$ cat src/rtl/svo_defines.sv
// Shared constants for the source scheduler: source IDs, FSM encoding and
// the watchdog counter width helper.
package svo_defines;

  localparam logic SRC_A = 1'b0;
  localparam logic SRC_B = 1'b1;

  typedef enum logic {
    RUN  = 1'b0,
    WAIT = 1'b1
  } sched_state_e;

  // Counter only has to reach limit-1, so clog2(limit) bits are enough.
  function automatic int stall_cnt_w(input int limit);
    return (limit < 2) ? 1 : $clog2(limit);
  endfunction

  localparam int STALL_LIMIT_DEF = 1024;
  localparam int STALL_CNT_W_DEF = stall_cnt_w(STALL_LIMIT_DEF);

endpackage

$ cat src/rtl/svo_src_sched_if.sv
// Pixel AXI-stream bundle (tvalid/tready/tdata/tuser) with source/sink views.
interface svo_src_sched_if #(
  parameter int W = 12
);
  logic         tvalid;
  logic         tready;
  logic [W-1:0] tdata;
  logic         tuser;

  modport master (output tvalid, tdata, tuser, input tready);
  modport slave  (input tvalid, tdata, tuser, output tready);
endinterface

$ cat src/rtl/svo_axis_reg.sv
// Single-entry registered AXI-stream slice; one cycle latency, holds the
// beat stable while the sink back-pressures.
module svo_axis_reg #(
  parameter int DATA_W = 12,
  parameter int USER_W = 1
) (
  input  logic              clk,
  input  logic              resetn,
  input  logic              s_valid,
  output logic              s_ready,
  input  logic [DATA_W-1:0] s_data,
  input  logic [USER_W-1:0] s_user,
  output logic              m_valid,
  input  logic              m_ready,
  output logic [DATA_W-1:0] m_data,
  output logic [USER_W-1:0] m_user
);

  assign s_ready = !m_valid || m_ready;

  always_ff @(posedge clk) begin
    if (!resetn) begin
      m_valid <= 1'b0;
      m_data  <= '0;
      m_user  <= '0;
    end else if (s_ready) begin
      m_valid <= s_valid;
      if (s_valid) begin
        m_data <= s_data;
        m_user <= s_user;
      end
    end
  end

endmodule

$ cat src/rtl/svo_src_sched.sv
// Frame-synchronous A/B pixel source scheduler: switches only on SOF pairs,
// parks the idle source at its SOF, and falls back when the active one starves.
module svo_src_sched
  import svo_defines::*;
#(
  parameter int SVO_BITS_PER_PIXEL = 12,
  parameter int STALL_LIMIT        = 1024,
  parameter bit DEFAULT_SRC        = 1'b0
) (
  input  logic             clk,
  input  logic             resetn,
  input  logic             sel,
  input  logic             stall_clear,
  svo_src_sched_if.slave   a_axis,
  svo_src_sched_if.slave   b_axis,
  svo_src_sched_if.master  out_axis,
  output logic             cur_src,
  output logic             switch_pending,
  output logic             stall_flag
);

  localparam int               CNT_W   = stall_cnt_w(STALL_LIMIT);
  localparam logic [CNT_W-1:0] CNT_MAX = CNT_W'(STALL_LIMIT - 1);

  sched_state_e                  state, state_nx;
  logic                          run;
  logic [CNT_W-1:0]              wd_cnt;

  logic                          cur_tvalid, cur_tuser, oth_tvalid, oth_tuser;
  logic [SVO_BITS_PER_PIXEL-1:0] cur_tdata;
  logic                          parked, accept, wd_hit;
  logic                          take_sof, take_force, take;
  logic                          cur_tready, oth_tready, slice_valid;

  assign cur_tvalid = (cur_src == SRC_B) ? b_axis.tvalid : a_axis.tvalid;
  assign cur_tuser  = (cur_src == SRC_B) ? b_axis.tuser  : a_axis.tuser;
  assign cur_tdata  = (cur_src == SRC_B) ? b_axis.tdata  : a_axis.tdata;
  assign oth_tvalid = (cur_src == SRC_B) ? a_axis.tvalid : b_axis.tvalid;
  assign oth_tuser  = (cur_src == SRC_B) ? a_axis.tuser  : b_axis.tuser;

  assign parked     = oth_tvalid && oth_tuser;
  assign wd_hit     = (wd_cnt == CNT_MAX);
  assign take_sof   = (state == WAIT) && (sel != cur_src) && cur_tvalid && cur_tuser && parked;
  assign take_force = wd_hit && parked;
  assign take       = take_sof || take_force;

  // On a take cycle the active source's beat (normally its SOF) stays put.
  assign slice_valid = cur_tvalid && run && !take;
  assign cur_tready  = accept && run && !take;
  assign oth_tready  = run && !parked;

  assign a_axis.tready = (cur_src == SRC_A) ? cur_tready : oth_tready;
  assign b_axis.tready = (cur_src == SRC_B) ? cur_tready : oth_tready;

  svo_axis_reg #(
    .DATA_W (SVO_BITS_PER_PIXEL),
    .USER_W (1)
  ) u_out_reg (
    .clk     (clk),
    .resetn  (resetn),
    .s_valid (slice_valid),
    .s_ready (accept),
    .s_data  (cur_tdata),
    .s_user  (cur_tuser),
    .m_valid (out_axis.tvalid),
    .m_ready (out_axis.tready),
    .m_data  (out_axis.tdata),
    .m_user  (out_axis.tuser)
  );

  always_comb begin
    state_nx       = state;
    switch_pending = (state == WAIT);
    unique case (state)
      RUN:  if (!take && (sel != cur_src)) state_nx = WAIT;
      WAIT: if (take || (sel == cur_src)) state_nx = RUN;
    endcase
  end

  always_ff @(posedge clk) begin
    if (!resetn) begin
      state      <= RUN;
      run        <= 1'b0;
      cur_src    <= DEFAULT_SRC;
      wd_cnt     <= '0;
      stall_flag <= 1'b0;
    end else begin
      state <= state_nx;
      run   <= 1'b1;
      if (take) cur_src <= !cur_src;

      // Saturates at the limit so a late-parking source still triggers fallback.
      if (take || (cur_tvalid && cur_tready))
        wd_cnt <= '0;
      else if (run && accept && !cur_tvalid && !wd_hit)
        wd_cnt <= wd_cnt + CNT_W'(1);

      if (take_force)       stall_flag <= 1'b1;
      else if (stall_clear) stall_flag <= 1'b0;
    end
  end

endmodule

$ cat src/flat_wrapper.sv
// flat-port wrapper written by rule: the top's interface ports become plain ports
module svo_src_sched_flat import svo_defines::*;
#(
  parameter int SVO_BITS_PER_PIXEL = 12,
  parameter int STALL_LIMIT        = 1024,
  parameter bit DEFAULT_SRC        = 1'b0
)
  (clk, resetn, sel, stall_clear, cur_src, switch_pending, stall_flag, a_axis_tvalid, a_axis_tdata, a_axis_tuser, a_axis_tready, b_axis_tvalid, b_axis_tdata, b_axis_tuser, b_axis_tready, out_axis_tvalid, out_axis_tdata, out_axis_tuser, out_axis_tready);
  svo_src_sched_if a_axis_i ();
  svo_src_sched_if b_axis_i ();
  svo_src_sched_if out_axis_i ();
  input  logic clk;
  input  logic resetn;
  input  logic sel;
  input  logic stall_clear;
  output logic cur_src;
  output logic switch_pending;
  output logic stall_flag;
  input wire logic [$bits(a_axis_i.tvalid)-1:0] a_axis_tvalid;
  input wire logic [$bits(a_axis_i.tdata)-1:0] a_axis_tdata;
  input wire logic [$bits(a_axis_i.tuser)-1:0] a_axis_tuser;
  output wire logic [$bits(a_axis_i.tready)-1:0] a_axis_tready;
  input wire logic [$bits(b_axis_i.tvalid)-1:0] b_axis_tvalid;
  input wire logic [$bits(b_axis_i.tdata)-1:0] b_axis_tdata;
  input wire logic [$bits(b_axis_i.tuser)-1:0] b_axis_tuser;
  output wire logic [$bits(b_axis_i.tready)-1:0] b_axis_tready;
  output wire logic [$bits(out_axis_i.tvalid)-1:0] out_axis_tvalid;
  output wire logic [$bits(out_axis_i.tdata)-1:0] out_axis_tdata;
  output wire logic [$bits(out_axis_i.tuser)-1:0] out_axis_tuser;
  input wire logic [$bits(out_axis_i.tready)-1:0] out_axis_tready;
  assign a_axis_i.tvalid = a_axis_tvalid;
  assign a_axis_i.tdata = a_axis_tdata;
  assign a_axis_i.tuser = a_axis_tuser;
  assign a_axis_tready = a_axis_i.tready;
  assign b_axis_i.tvalid = b_axis_tvalid;
  assign b_axis_i.tdata = b_axis_tdata;
  assign b_axis_i.tuser = b_axis_tuser;
  assign b_axis_tready = b_axis_i.tready;
  assign out_axis_tvalid = out_axis_i.tvalid;
  assign out_axis_tdata = out_axis_i.tdata;
  assign out_axis_tuser = out_axis_i.tuser;
  assign out_axis_i.tready = out_axis_tready;
  svo_src_sched #(.SVO_BITS_PER_PIXEL(SVO_BITS_PER_PIXEL), .STALL_LIMIT(STALL_LIMIT), .DEFAULT_SRC(DEFAULT_SRC)) u_core (.clk(clk), .resetn(resetn), .sel(sel), .stall_clear(stall_clear), .a_axis(a_axis_i), .b_axis(b_axis_i), .out_axis(out_axis_i), .cur_src(cur_src), .switch_pending(switch_pending), .stall_flag(stall_flag));
endmodule
$ cat config.mk
export PLATFORM = asap7
export DESIGN_NAME = svo_src_sched_flat
export DESIGN_NICKNAME = d
export VERILOG_FILES = /design/src/rtl/svo_defines.sv /design/src/rtl/svo_src_sched_if.sv /design/src/rtl/svo_axis_reg.sv /design/src/rtl/svo_src_sched.sv /design/src/flat_wrapper.sv
export SDC_FILE = /design/constraint.sdc
export NUM_CORES = 1
export LEC_CHECK = 0
export BUFFER_PORTS_ARGS = -buffer_cell BUFx2_ASAP7_75t_R
export CORE_ASPECT_RATIO = 0.7
export CORE_UTILIZATION = 47
export CORNER = BC
export CTS_CLUSTER_DIAMETER = 8
export CTS_CLUSTER_SIZE = 16
export DETAILED_ROUTE_END_ITERATION = 12
export PLACE_DENSITY_LB_ADDON = 0.1
export SYNTH_ARGS = -nofsm -noshare
export SYNTH_HDL_FRONTEND = slang
export SYNTH_SLANG_ARGS = --single-unit
$ cat constraint.sdc
# times in ps, capacitances in fF
create_clock -name clk -period 205 [get_ports clk]
set_input_delay 41 -clock clk [delete_from_list [all_inputs] [get_ports clk]]
set_output_delay 41 -clock clk [all_outputs]
set_load 3 [all_outputs]
==> results of run 1 <==
-- routing by layer --
| layer | global-route usage | up-vias |
|---|---|---|
| M1 | - | 808 |
| M2 | 0.190 | 1013 |
| M3 | 0.141 | 116 |
| M4 | 0.0304 | 28 |
| M5 | 0.0181 | 0 |
| M6 | 0 | 0 |
| M7 | 0 | - |
-- Yosys cell counts (all sizes together) --
cell type | number | area share
OR2 | 4 | 0.015
OA211 | 18 | 0.091
XOR2 | 2 | 0.014
INV | 22 | 0.042
OR4 | 1 | 0.0044
NAND2 | 2 | 0.0076
OAI22 | 1 | 0.0063
AND3 | 7 | 0.027
OAI21 | 5 | 0.025
OA21 | 4 | 0.018
AND2 | 21 | 0.082
AOI21 | 3 | 0.015
DFFHQN | 28 | 0.36
NOR2 | 5 | 0.019
OR5 | 3 | 0.015
BUF | 11 | 0.046
AO21 | 32 | 0.12
AOI211 | 1 | 0.0076
AO32 | 2 | 0.010
XNOR2 | 1 | 0.0070
OR3 | 18 | 0.068
-- cell usage in the layout, fill, tap and decap left out --
cell / count
AO32x1_ASAP7_75t_R: 2
BUFx6f_ASAP7_75t_R: 2
AND3x2_ASAP7_75t_R: 1
BUFx2_ASAP7_75t_R: 53
OA211x2_ASAP7_75t_R: 19
OR5x1_ASAP7_75t_R: 3
DFFHQNx2_ASAP7_75t_R: 1
AO21x2_ASAP7_75t_R: 3
BUFx3_ASAP7_75t_R: 24
INVx1_ASAP7_75t_R: 21
AND2x2_ASAP7_75t_R: 20
AOI211x1_ASAP7_75t_R: 1
NAND2x1_ASAP7_75t_R: 1
DFFHQNx1_ASAP7_75t_R: 27
INVx3_ASAP7_75t_R: 1
AOI21x1_ASAP7_75t_R: 3
NOR2x1_ASAP7_75t_R: 5
INVx2_ASAP7_75t_R: 1
OR3x1_ASAP7_75t_R: 18
OR2x2_ASAP7_75t_R: 4
OAI21x1_ASAP7_75t_R: 5
AO21x1_ASAP7_75t_R: 29
AND3x1_ASAP7_75t_R: 6
OAI22x1_ASAP7_75t_R: 1
XOR2x2_ASAP7_75t_R: 2
OA21x2_ASAP7_75t_R: 4
XNOR2x2_ASAP7_75t_R: 1
NAND2x2_ASAP7_75t_R: 1
AND2x4_ASAP7_75t_R: 1
OR4x1_ASAP7_75t_R: 1
-- logic make-up (layout without fill, tap and decap cells) --
family | after synthesis | in the layout
DFF | 28 | 28
xor gates and xnor gates | 3 | 3
AOI/OAI and AO/OA | 66 | 67
and+or+nand+nor | 61 | 61
buffers and inverters | 33 | 102
-- sequential cells by signal, indices dropped and copies added (netlist names) --
register,flops
u_core.cur_src,1
u_core.run,1
u_core.stall_flag,1
u_core.switch_pending,1
u_core.u_out_reg.m_data,12
u_core.u_out_reg.m_user,1
u_core.u_out_reg.m_valid,1
u_core.wd_cnt,10
-- what timing repair did --
action | 4_1_cts | 5_1_grt
setup endpoints to repair | 17 | 7
pin swaps | 3 | 3
setup buffers | 3 | 1
resized for setup | 5 | 3
cloned | 1 | 1
hold endpoints to repair | 0 | 0
-- cell type report --
type / count / area [um^2] / share of cell area
Multi-Input combinational cell: 131 / 13.0 / 0.438
Inverter: 22 / 0.977 / 0.0329
Clock inverter: 1 / 0.0729 / 0.00245
Tap cell: 42 / 1.22 / 0.0412
Sequential cell: 28 / 8.18 / 0.275
Timing Repair Buffer: 76 / 6.04 / 0.203
Clock buffer: 3 / 0.219 / 0.00736
-- path summary, 6_finish.rpt --
check                           depth (start not counted)           endpoint         startpoint  slack (ps)
worst max-delay path                                    6      b_axis_tready     u_core.cur_src         -39
worst min-delay path                                    3  u_core.stall_flag        stall_clear          16
worst max register to register                          7   u_core.wd_cnt[2]     u_core.cur_src          -5
worst min register to register                          2  u_core.stall_flag  u_core.stall_flag          50
-- where the power goes --
group	internal, W	leakage, nW	total [W]	switching (W)
clock	0.0000233	0.179	0.0000886	0.0000653
combinational	0.0000549	15.8	0.000102	0.0000470
sequential	0.000215	4.60	0.000219	0.00000333
-- critical path: cells and delay by family (launching register included) --
kind	cells	cell delay, ps
DFF	1	58
AOI/OAI and AO/OA	2	41
xor gates and xnor gates	1	31
and+or+nand+nor	2	18
buffers and inverters	1	15
-- per-stage QoR --
stage               setup TNS, ps  utilization
floorplan                   -34.8            -
global placement            -19.7        0.611
detailed placement          -83.5        0.611
CTS                         -82.8        0.626
global route                 -113        0.630
finish                      -83.1        0.630
==> qor.txt, run 1 <==
CLOCKING
----------------------------------------------------------------------------------
Num CTS Buffers .....................................................            3
Clock transition at path regs .......................................        36 ps
Clk Tree Root Cell .................................................. BUFx2_ASAP7_75t_R
Number of H-tree branching levels ...................................            1
Source-to-sink clock delay at the later pin of the worst-skew pair ..        39 ps
Clock tree buffer depth .............................................            2
Post-CTS Hold Fix Bufs ..............................................            0
TritonCTS clock tree ................................................        built
Number of sinks handled by clock tree synthesis .....................           28

CELLS AND AREA
----------------------------------------------------------------------------------
Diodes inserted .....................................................            0
Post-synthesis to final-layout area growth ..........................        29.2%
FILL cells ..........................................................          284
Layout net count ....................................................          295
Final non-filler cell area ..........................................    29.7 um^2
Final standard cell count with taps included and fillers excluded ...          303
Share of final-layout standard cells stronger than drive strength 1 .        0.529

PLACE
----------------------------------------------------------------------------------
Total instance count after detailed placement .......................          294
Placer Congestion ...................................................        0.537
Placed wire-length estimate .........................................       390 um
Placement-stage worst setup slack ...................................     -6.75 ps
Port Buffers ........................................................           51
Total cell area at the placement stage ..............................    28.8 um^2

YOSYS
----------------------------------------------------------------------------------
Synthesized cell area ...............................................    23.0 um^2
Synthesis-stage register bit count ..................................           28
Compound-cell area share of the yosys netlist .......................        0.296
Share of synthesized area occupied by flip-flops and latches ........        0.355
Main combinational cell family by area after synthesis .............. compound AO/OA/AOI/OAI gates
Syn Area/Cell .......................................................   0.120 um^2
Count of unique library cells instantiated by Yosys .................           26
Number of instances in the synthesized netlist ......................          191
Adder and majority gate portion of the synthesized area .............            0
Synthesis Warnings ..................................................            1
Area fraction in and, or, nand and nor cells after synthesis ........        0.240
Synth Net Count .....................................................          224
Xor and xnor fraction of the mapped netlist area ....................       0.0209

DRT
----------------------------------------------------------------------------------
Top sig layer .......................................................           M5
Sum of routed wire segments on M2 ...................................       238 um
Vias after detailed routing .........................................         1965
Initial detailed-routing violation count ............................           50
WL M4 ...............................................................        46 um
Avg Vias per Cell ...................................................         6.49
Number of detailed-route iterations in the first pass ...............            3
Drt drc .............................................................            0
DRT antenna net count ...............................................            0
Final Routed Wirelength .............................................       526 um
Post-DR wirelength/cell .............................................      1.74 um
Total M3 wirelength after detailed routing ..........................       217 um

POWER AND IR DROP
----------------------------------------------------------------------------------
Total power after layout ............................................   0.000409 W
Maximum ir drop on the vdd rail .....................................      6.19 mV
Leakage power summed over all cells .................................      20.5 nW
Total power per unit cell area ...................................... 13800 nW/um^2

TIMING
----------------------------------------------------------------------------------
Final hold violation count ..........................................            0
Tmin final ..........................................................       244 ps
Setup repair after global routing missed its margin .................         true
Final Max Tran Viols ................................................            0
Least-Margin Pin Slew ...............................................      44.0 ps
Headroom to the max-slew limit ......................................        0.863
Final period utilization ............................................         1.19
Worst hold margin ...................................................      15.8 ps
Final worst-path setup slack ........................................     -39.0 ps
Total setup violations reported at the end of the flow ..............            3
Layout Skew .........................................................      4.10 ps
Maximum clock frequency .............................................     4100 MHz

DIE
----------------------------------------------------------------------------------
Ports placed on the boundary ........................................           52
Area of the die .....................................................    81.3 um^2
Number of rows in the core area .....................................           21
Initial standard-cell utilization of the core .......................        0.488
Standard cell core area .............................................    47.2 um^2
Height of the die ...................................................      7.85 um
Horiz. Die Dim ......................................................      10.4 um

SETUP PATH
----------------------------------------------------------------------------------
Max stage delay cell, worst path .................................... DFFHQNx2_ASAP7_75t_R
Max incr delay on CP ................................................        58 ps
Type of the setup path with the least slack ......................... flip-flop to output port
Sort of element at the start of the critical path ...................    flip-flop
Type of destination of the critical path ............................  output port
Data arrival time of the worst path .................................       203 ps
CP Cell Sequence .................................................... XOR2x2 -> NOR2x1 -> AO21x2 -> NAND2x2 -> AO32x1 -> BUFx3
Required time of the worst setup path ...............................       164 ps
Top fanout value on the critical path ...............................            6

JOB
----------------------------------------------------------------------------------
Number of max-cap violations ........................................            0

RUN STATUS
----------------------------------------------------------------------------------
Run status .......................................................... finished, violations left
Violated checks ..................................................... setup timing

GRT
----------------------------------------------------------------------------------
Global-route wire length before repair ..............................       819 um
Vias in the first global route ......................................         1829
GR Overflow Total ...................................................            0
Total routing usage reported by global routing ......................       0.0777
Maximum number of pins on one net before global-route repair ........           20

MIN PATH
----------------------------------------------------------------------------------
Type of the worst min-delay path .................................... input pin to flip-flop

Note: power is estimated with default switching activity, not from simulation.
==> run 2: changes to the inputs <==
--- a/config.mk
+++ b/config.mk
@@ -5,9 +5,10 @@
 export SDC_FILE = /design/constraint.sdc
 export NUM_CORES = 1
 export LEC_CHECK = 0
+export ABC_AREA = 1
 export BUFFER_PORTS_ARGS = -buffer_cell BUFx2_ASAP7_75t_R
 export CORE_ASPECT_RATIO = 0.7
-export CORE_UTILIZATION = 47
+export CORE_UTILIZATION = 49
 export CORNER = BC
 export CTS_CLUSTER_DIAMETER = 8
 export CTS_CLUSTER_SIZE = 16
==> run 2 against run 1 <==
  * The run still ends with setup timing unresolved
  * Clock power is 2.5% higher
  * Sequential power hardly changed
  * Worst hold slack worse by 12 ps
  * Critical endpoint unchanged
==> qor.txt, run 2 <==
SETUP PATH
----------------------------------------------------------------------------------
Reg2reg end ......................................................... u_core.u_out_reg.m_data[2]
Type of destination of the critical path ............................  output port
Data arrival time of the worst path .................................       206 ps   +3 ps
Largest delay share family, worst path ..............................   flip-flops
Most prevalent standard cell on the critical path ................... NAND2x1_ASAP7_75t_R
Top fanout value on the critical path ...............................            4   -2
Sort of element at the start of the critical path ...................    flip-flop
Type of the setup path with the least slack ......................... flip-flop to output port
Number of cells traversed by the worst register-to-register path ....           13   +6
Max stage delay cell, worst path .................................... DFFHQNx1_ASAP7_75t_R
Max incr delay on CP ................................................        47 ps   -11 ps
Reg-to-reg critical path startpoint ................................. u_core.cur_src
Sum of buffers and inverters on the critical path ...................            3   +2
Reg-to-reg setup timing slack .......................................       -28 ps   -23 ps
CP Cell Sequence .................................................... BUFx3 -> INVx4 -> NAND2x2 -> NAND2x1 -> NOR2x1 -> NAND2x1 -> AOI21x1 -> NOR2x2 -> AO21x2 -> BUFx6f
Required time of the worst setup path ...............................       164 ps   about the same

DRT
----------------------------------------------------------------------------------
Post-DR wirelength/cell .............................................      1.48 um   -15%
DRT antenna net count ...............................................            0   unchanged
Number of detailed-route iterations in the first pass ...............            2   -1
Drt drc .............................................................            0   unchanged
Vias after detailed routing .........................................         2029   +3.3%
Avg Vias per Cell ...................................................         5.67   -13%
WL M4 ...............................................................        41 um   -11%
Final Routed Wirelength .............................................       529 um   +0.57%
Sum of routed wire segments on M2 ...................................       217 um   -8.8%
Initial detailed-routing violation count ............................           33   -34%
Total M3 wirelength after detailed routing ..........................       237 um   +9.2%

CLOCKING
----------------------------------------------------------------------------------
Source-to-sink clock delay at the later pin of the worst-skew pair ..        40 ps   about the same
Num CTS Buffers .....................................................            3   unchanged
Number of sinks handled by clock tree synthesis .....................           28   unchanged
Clock tree buffer depth .............................................            2   unchanged
Number of H-tree branching levels ...................................            1   unchanged
Clock transition at path regs .......................................        38 ps   +2 ps
Clk Tree Root Cell .................................................. BUFx2_ASAP7_75t_R
Post-CTS Hold Fix Bufs ..............................................            0   unchanged
TritonCTS clock tree ................................................        built

YOSYS
----------------------------------------------------------------------------------
Area fraction of the dominant cell type after synthesis .............        0.300   -0.0547
Dominant cells by area after synthesis .............................. DFFHQNx1_ASAP7_75t_R (30%), NAND2x1_ASAP7_75t_R (10%), NOR2x1_ASAP7_75t_R (7.7%)
Most frequent cell after synthesis .................................. INVx1_ASAP7_75t_R
Most frequent cells after synthesis ................................. INVx1_ASAP7_75t_R (34), NAND2x1_ASAP7_75t_R (32), DFFHQNx1_ASAP7_75t_R (28)
Count of unique library cells instantiated by Yosys .................           24   -7.7%
Area fraction in and, or, nand and nor cells after synthesis ........        0.383   +0.143
Syn Area/Cell .......................................................   0.122 um^2   +1.2%
Synth Net Count .....................................................          256   +14%
Synthesis Warnings ..................................................            1   unchanged
Xor and xnor fraction of the mapped netlist area ....................       0.0536   +0.0327
Synthesis-stage register bit count ..................................           28   unchanged
Share of synthesized area occupied by flip-flops and latches ........        0.300   -0.0547
Fraction of synthesis flops using an asynchronous set or reset pin ..            0   unchanged
Adder and majority gate portion of the synthesized area .............            0   unchanged
Post-synth top area cell ............................................ DFFHQNx1_ASAP7_75t_R
Synthesized cell area ...............................................    27.2 um^2   +18%
Compound-cell area share of the yosys netlist .......................        0.168   -0.128
Number of instances in the synthesized netlist ......................          223   +17%
Main combinational cell family by area after synthesis .............. simple AND/OR/NAND/NOR gates
Dominant register cell in the synthesized netlist ................... DFFHQNx1_ASAP7_75t_R

POWER AND IR DROP
----------------------------------------------------------------------------------
Leakage power summed over all cells .................................      26.8 nW   +31%
Combinational power share ...........................................        0.298   +0.049
Switch Pwr ..........................................................   0.000139 W   +20%
Part of the total power dissipated in the clock network .............        0.207   -0.009
Internal power ......................................................   0.000300 W   +2.2%
Maximum ir drop on the vdd rail .....................................      5.03 mV   -19%
Sequential fraction of design power .................................        0.495   -0.039
Sw Ratio ............................................................        0.316   +0.0337
Total power per unit cell area ...................................... 11800 nW/um^2   -14%

RUN STATUS
----------------------------------------------------------------------------------
Run status .......................................................... finished, violations left
Violated checks ..................................................... setup timing

TIMING
----------------------------------------------------------------------------------
Headroom to the max-slew limit ......................................        0.849   -0.0135
Final period utilization ............................................         1.21   +0.0150
Layout Skew .........................................................      5.80 ps   +1.70 ps
Final worst-path setup slack ........................................     -42.1 ps   -3.08 ps
Final Max Tran Viols ................................................            0   unchanged
Least-Margin Pin Slew ...............................................      48.3 ps   +4.31 ps
Maximum clock frequency .............................................     4050 MHz   -1.2%
Total setup violations reported at the end of the flow ..............           28   +25
Setup repair after global routing missed its margin .................         true
Setup TNS ...........................................................      -641 ps   -558 ps
Final hold violation count ..........................................            0   unchanged
Tmin final ..........................................................       247 ps   +3.08 ps

DIE
----------------------------------------------------------------------------------
Standard cell core area .............................................    52.6 um^2   +12%
Horiz. Die Dim ......................................................      10.9 um   +5.2%
Number of rows in the core area .....................................           22   +4.8%
Height of the die ...................................................      8.23 um   +4.8%
Area of the die .....................................................    89.7 um^2   +10%
Ports placed on the boundary ........................................           52   unchanged
Initial standard-cell utilization of the core .......................        0.517   +0.0290

CELLS AND AREA
----------------------------------------------------------------------------------
Flip-flop count of the largest register, all copies and words added .           12   unchanged
End-of-flow core utilization ........................................        0.705   +0.0744
Share of final-layout standard cells stronger than drive strength 1 .        0.500   -0.0287
Regs by FF count .................................................... u_core.u_out_reg.m_data: 12 flops, u_core.wd_cnt: 10 flops
Layout net count ....................................................          348   +18%
Diodes inserted .....................................................            0   unchanged
Post-synthesis to final-layout area growth ..........................        36.4%
Most used cells in the layout excluding fill and tap cells .......... BUFx2_ASAP7_75t_R (52), BUFx3_ASAP7_75t_R (34), INVx1_ASAP7_75t_R (33), DFFHQNx1_ASAP7_75t_R (28), NOR2x1_ASAP7_75t_R (22)
Leading cell type in the layout, fill and taps excluded ............. BUFx2_ASAP7_75t_R
Reg with most FFs ................................................... u_core.u_out_reg.m_data

GRT
----------------------------------------------------------------------------------
Vias in the first global route ......................................         1924   +5.2%
GR Overflow Total ...................................................            0   unchanged
Global-route wire length before repair ..............................       825 um   +0.73%
Maximum number of pins on one net before global-route repair ........           17   -15%
Total routing usage reported by global routing ......................       0.0704   -0.00737

MIN PATH
----------------------------------------------------------------------------------
Hold path startpoint ................................................       resetn
Hold-critical path endpoint .........................................   u_core.run
Type of the worst min-delay path .................................... input pin to flip-flop
Hold Path Cell Cnt ..................................................            1   -2

PLACE
----------------------------------------------------------------------------------
Placed wire-length estimate .........................................       396 um   +1.5%
Port Buffers ........................................................           51   unchanged
Placer Congestion ...................................................        0.521   -3.1%

JOB
----------------------------------------------------------------------------------
Number of max-cap violations ........................................            0   unchanged

==> run 2: cell count changes in the layout (fill, tap and decap cells not counted), sizes merged, moves of 5 or more <==
cell	before	now
NOR2	5	26
BUF	79	97
AND2	21	16
OR3	18	0
AND3	7	2
OA211	19	0
AOI21	3	16
XOR2	2	7
INV	23	36
NAND2	2	40
NAND3	0	14
AO21	32	18
==> run 2: power by group through the flow <==
stage                     registers, W  clock network (W)  logic (W)
after floorplan               0.000225                  0  0.0000760
after global placement        0.000225                  0   0.000111
after detailed placement      0.000225                  0   0.000111
after CTS                     0.000217          0.0000903   0.000116
after global routing          0.000218          0.0000965   0.000136
final                         0.000217          0.0000908   0.000131
==> run 2: final cells by class <==
cell class | count | area (um^2)
Clock buffer | 3 | 0.219
Clock inverter | 1 | 0.0729
Fill cell | 292 | 15.5
Inverter | 35 | 1.59
Multi-Input combinational cell | 153 | 17.5
Sequential cell | 28 | 8.16
Tap cell | 44 | 1.28
Timing Repair Buffer | 94 | 8.24
==> run 2: cells by family after synthesis <==
group           Yosys count
flops                    28
xor+xnor                  9
simple gates             99
buf+inv                  43
compound gates           44
==> run 2: worst max-delay path by stage <==
stage	from	endpoint	slack, ps	cells after the start
3_5_place_dp	u_core.cur_src	u_core.wd_cnt[2]	-0.8	10
4_1_cts	u_core.cur_src	b_axis_tready	-41	10
6_report	u_core.cur_src	b_axis_tready	-42	10
2_1_floorplan	u_core.wd_cnt[0]	a_axis_tready	-23	8
5_1_grt	u_core.cur_src	b_axis_tready	-50	10
3_3_place_gp	u_core.cur_src	a_axis_tready	2	9
==> run 2: per-layer routing <==
layer / up-vias / global-route usage / part of all wire
M1: 868 / - / -
M2: 1033 / 0.165 / 0.41
M3: 91 / 0.123 / 0.45
M4: 37 / 0.0269 / 0.078
M5: 0 / 0.0317 / 0.060
M6: 0 / 0 / 0
M7: - / 0 / 0
==> run 2: through the flow <==
stage	total power [W]	hold slack [ps]	setup WS, ps	instance area, um^2	instances
2_1_floorplan	0.000301	31.8	-23.5	27.3	223
3_3_place_gp	0.000336	37.3	2.04	33.8	337
3_5_place_dp	0.000336	36.6	-0.818	33.8	337
4_1_cts	0.000423	4.46	-41.0	34.9	346
5_1_grt	0.000450	2.85	-50.1	37.1	358
6_report	0.000439	3.57	-42.1	37.1	358
==> run 2: what timing repair did <==
action,in CTS,in global routing
setup endpoints to repair,2,25
cloned,0,2
setup buffers,5,10
pin swaps,9,15
gates resized for setup,7,21
==> run 3: changes to the inputs <==
--- a/config.mk
+++ b/config.mk
@@ -8,6 +8,7 @@
 export ABC_AREA = 1
 export BUFFER_PORTS_ARGS = -buffer_cell BUFx2_ASAP7_75t_R
 export CORE_ASPECT_RATIO = 0.7
+export CORE_MARGIN = 0.75
 export CORE_UTILIZATION = 49
 export CORNER = BC
 export CTS_CLUSTER_DIAMETER = 8
==> run 3 against run 2 <==
  * Clock-buffer cell count rose by 1
  * Sequential power barely moved
  * Clock skew fell by 1.2 ps
  * Non-clock buffer count fell by 4
  * The flow still finishes with violations (setup timing)
==> qor.txt, run 3 (synthesized netlist as in run 2, its figures left out) <==
DIE
----------------------------------------------------------------------------------
Initial standard-cell utilization of the core .......................        0.517   unchanged
Standard cell core area .............................................    52.6 um^2   unchanged
Horiz. Die Dim ......................................................      10.4 um   -4.6%
Ports placed on the boundary ........................................           52   unchanged
Height of the die ...................................................      7.73 um   -6.1%
Area of the die .....................................................    80.4 um^2   -10%
Number of rows in the core area .....................................           22   unchanged

TIMING
----------------------------------------------------------------------------------
Final worst-path setup slack ........................................     -39.8 ps   +2.30 ps
Final hold violation count ..........................................            0   unchanged
Total setup violations reported at the end of the flow ..............           28   unchanged
Final period utilization ............................................         1.19   -0.0112
Layout Skew .........................................................      4.58 ps   -1.22 ps
Headroom to the max-slew limit ......................................        0.854   +0.00537
Maximum clock frequency .............................................     4080 MHz   +0.94%
Worst hold margin ...................................................      6.21 ps   +2.64 ps
Final Max Tran Viols ................................................            0   unchanged
Least-Margin Pin Slew ...............................................      46.6 ps   -1.72 ps
Setup repair after global routing missed its margin .................         true
Tmin final ..........................................................       245 ps   -2.30 ps

GRT
----------------------------------------------------------------------------------
Global-route wire length before repair ..............................       787 um   -4.6%
GR Overflow Total ...................................................            0   unchanged
Maximum number of pins on one net before global-route repair ........           16   -1
Vias in the first global route ......................................         1916   -0.42%
Total routing usage reported by global routing ......................       0.0744   +0.00405

SETUP PATH
----------------------------------------------------------------------------------
Type of destination of the critical path ............................  output port
Required time of the worst setup path ...............................       164 ps   about the same
Most prevalent standard cell on the critical path ................... BUFx6f_ASAP7_75t_R
CP Cell Sequence .................................................... BUFx6f -> XOR2x2 -> NOR2x1 -> NAND2x1 -> AOI21x1 -> NOR2x2 -> AO21x2 -> BUFx6f
Max incr delay on CP ................................................        47 ps   about the same
Sum of buffers and inverters on the critical path ...................            2   -1
Largest delay share family, worst path ..............................   flip-flops
Top fanout value on the critical path ...............................            8   +4
Max stage delay cell, worst path .................................... DFFHQNx1_ASAP7_75t_R
Type of the setup path with the least slack ......................... flip-flop to output port
Data arrival time of the worst path .................................       204 ps   -2 ps
Sort of element at the start of the critical path ...................    flip-flop

CLOCKING
----------------------------------------------------------------------------------
Source-to-sink clock delay at the later pin of the worst-skew pair ..        39 ps   -2 ps
Number of H-tree branching levels ...................................            1   unchanged
Num CTS Buffers .....................................................            3   unchanged
TritonCTS clock tree ................................................        built
Post-CTS Hold Fix Bufs ..............................................            0   unchanged
Clock tree buffer depth .............................................            2   unchanged
Clock transition at path regs .......................................        33 ps   -6 ps
Number of sinks handled by clock tree synthesis .....................           28   unchanged
Clk Tree Root Cell .................................................. BUFx2_ASAP7_75t_R

CELLS AND AREA
----------------------------------------------------------------------------------
Flip-flop count of the largest register, all copies and words added .           12   unchanged
Final standard cell count with taps included and fillers excluded ...          354   -1.1%
Final non-filler cell area ..........................................    36.6 um^2   -1.1%
Share of final-layout standard cells stronger than drive strength 1 .        0.487   -0.0129
Diodes inserted .....................................................            0   unchanged
Most used cells in the layout excluding fill and tap cells .......... BUFx2_ASAP7_75t_R (51), INVx1_ASAP7_75t_R (32), BUFx3_ASAP7_75t_R (30), DFFHQNx1_ASAP7_75t_R (28)
Layout net count ....................................................          344   -1.1%
Reg with most FFs ................................................... u_core.u_out_reg.m_data
Regs by FF count .................................................... u_core.u_out_reg.m_data: 12 flops, u_core.wd_cnt: 10 flops
Post-synthesis to final-layout area growth ..........................        34.8%
Leading cell type in the layout, fill and taps excluded ............. BUFx2_ASAP7_75t_R

PLACE
----------------------------------------------------------------------------------
Total cell area at the placement stage ..............................    33.6 um^2   -0.60%
Placed wire-length estimate .........................................       367 um   -7.4%
Port Buffers ........................................................           51   unchanged
Placer Congestion ...................................................        0.537   +3.2%
Placement-stage worst setup slack ...................................     -1.58 ps   -0.757 ps
Total instance count after detailed placement .......................          336   -0.30%

DRT
----------------------------------------------------------------------------------
DRT antenna net count ...............................................            0   unchanged
Initial detailed-routing violation count ............................           21   -36%
Post-DR wirelength/cell .............................................      1.30 um   -12%
Vias after detailed routing .........................................         1977   -2.6%
Drt drc .............................................................            0   unchanged
Number of detailed-route iterations in the first pass ...............            2   unchanged
Final Routed Wirelength .............................................       459 um   -13%
Avg Vias per Cell ...................................................         5.58   -1.5%

POWER AND IR DROP
----------------------------------------------------------------------------------
Maximum ir drop on the vdd rail .....................................      4.91 mV   -2.4%
Sequential fraction of design power .................................        0.500   +0.005
Leakage power summed over all cells .................................      26.5 nW   -1.1%
Sw Ratio ............................................................        0.298   -0.0186
Part of the total power dissipated in the clock network .............        0.213   +0.006
Combinational power share ...........................................        0.287   -0.011
Total power per unit cell area ...................................... 11800 nW/um^2   about the same
Internal power ......................................................   0.000305 W   +1.5%
Switch Pwr ..........................................................   0.000129 W   -7.0%

MIN PATH
----------------------------------------------------------------------------------
Type of the worst min-delay path .................................... input pin to flip-flop

RUN STATUS
----------------------------------------------------------------------------------
Run status .......................................................... finished, violations left
Violated checks ..................................................... setup timing

JOB
----------------------------------------------------------------------------------
Number of max-cap violations ........................................            0   unchanged

run 3: per-layer routing:
| metal | up-vias | GRT usage | wire (um) | part of all wire |
|---|---|---|---|---|
| M1 | 860 | - | - | - |
| M2 | 980 | 0.178 | 197 | 0.43 |
| M3 | 98 | 0.134 | 206 | 0.45 |
| M4 | 39 | 0.0254 | 34 | 0.074 |
| M5 | 0 | 0.0245 | 21 | 0.046 |
| M6 | 0 | 0 | 0 | 0 |
| M7 | - | 0 | 0 | 0 |
run 3: path summary, 6_finish.rpt:
path	startpoint	end	slack [ps]	cells after the start
setup / recovery	u_core.cur_src	a_axis_tready	-40	8
hold reg to reg	u_core.wd_cnt[9]	u_core.wd_cnt[9]	38	1
hold / removal	resetn	u_core.run	6	1
setup reg to reg	u_core.cur_src	u_core.u_out_reg.m_data[6]	-20	13
run 3: power by group through the flow:
| stage | Sequential, W | Clock [W] | Combinational [W] |
|---|---|---|---|
| floorplan | 0.000225 | 0 | 0.0000760 |
| global route | 0.000218 | 0.000101 | 0.000130 |
| finish | 0.000217 | 0.0000925 | 0.000124 |
| CTS | 0.000217 | 0.0000944 | 0.000118 |
| detailed placement | 0.000225 | 0 | 0.000110 |
| global placement | 0.000225 | 0 | 0.000110 |
run 3: what timing repair did:
| action | CTS | global route |
|---|---|---|
| gates cloned | 1 | 1 |
| setup buffers | 8 | 6 |
| pin swaps | 3 | 13 |
| setup endpoints to repair | 9 | 26 |
| resized for setup | 11 | 21 |
run 3: final cells by class:
class / instances / area (um^2)
Sequential cell: 28 / 8.16
Fill cell: 294 / 16.0
Tap cell: 44 / 1.28
Multi-Input combinational cell: 153 / 17.3
Timing Repair Buffer: 90 / 7.93
Inverter: 35 / 1.60
Clock buffer: 4 / 0.335
run 3: metrics by stage:
stage	util	power, W	TNS (ps)
after detailed placement	0.639	0.000335	-4.79
final	0.697	0.000434	-422
after global placement	0.639	0.000335	-0.533
after CTS	0.669	0.000429	-90.2
after floorplan	-	0.000301	-46.9
after global routing	0.697	0.000449	-687
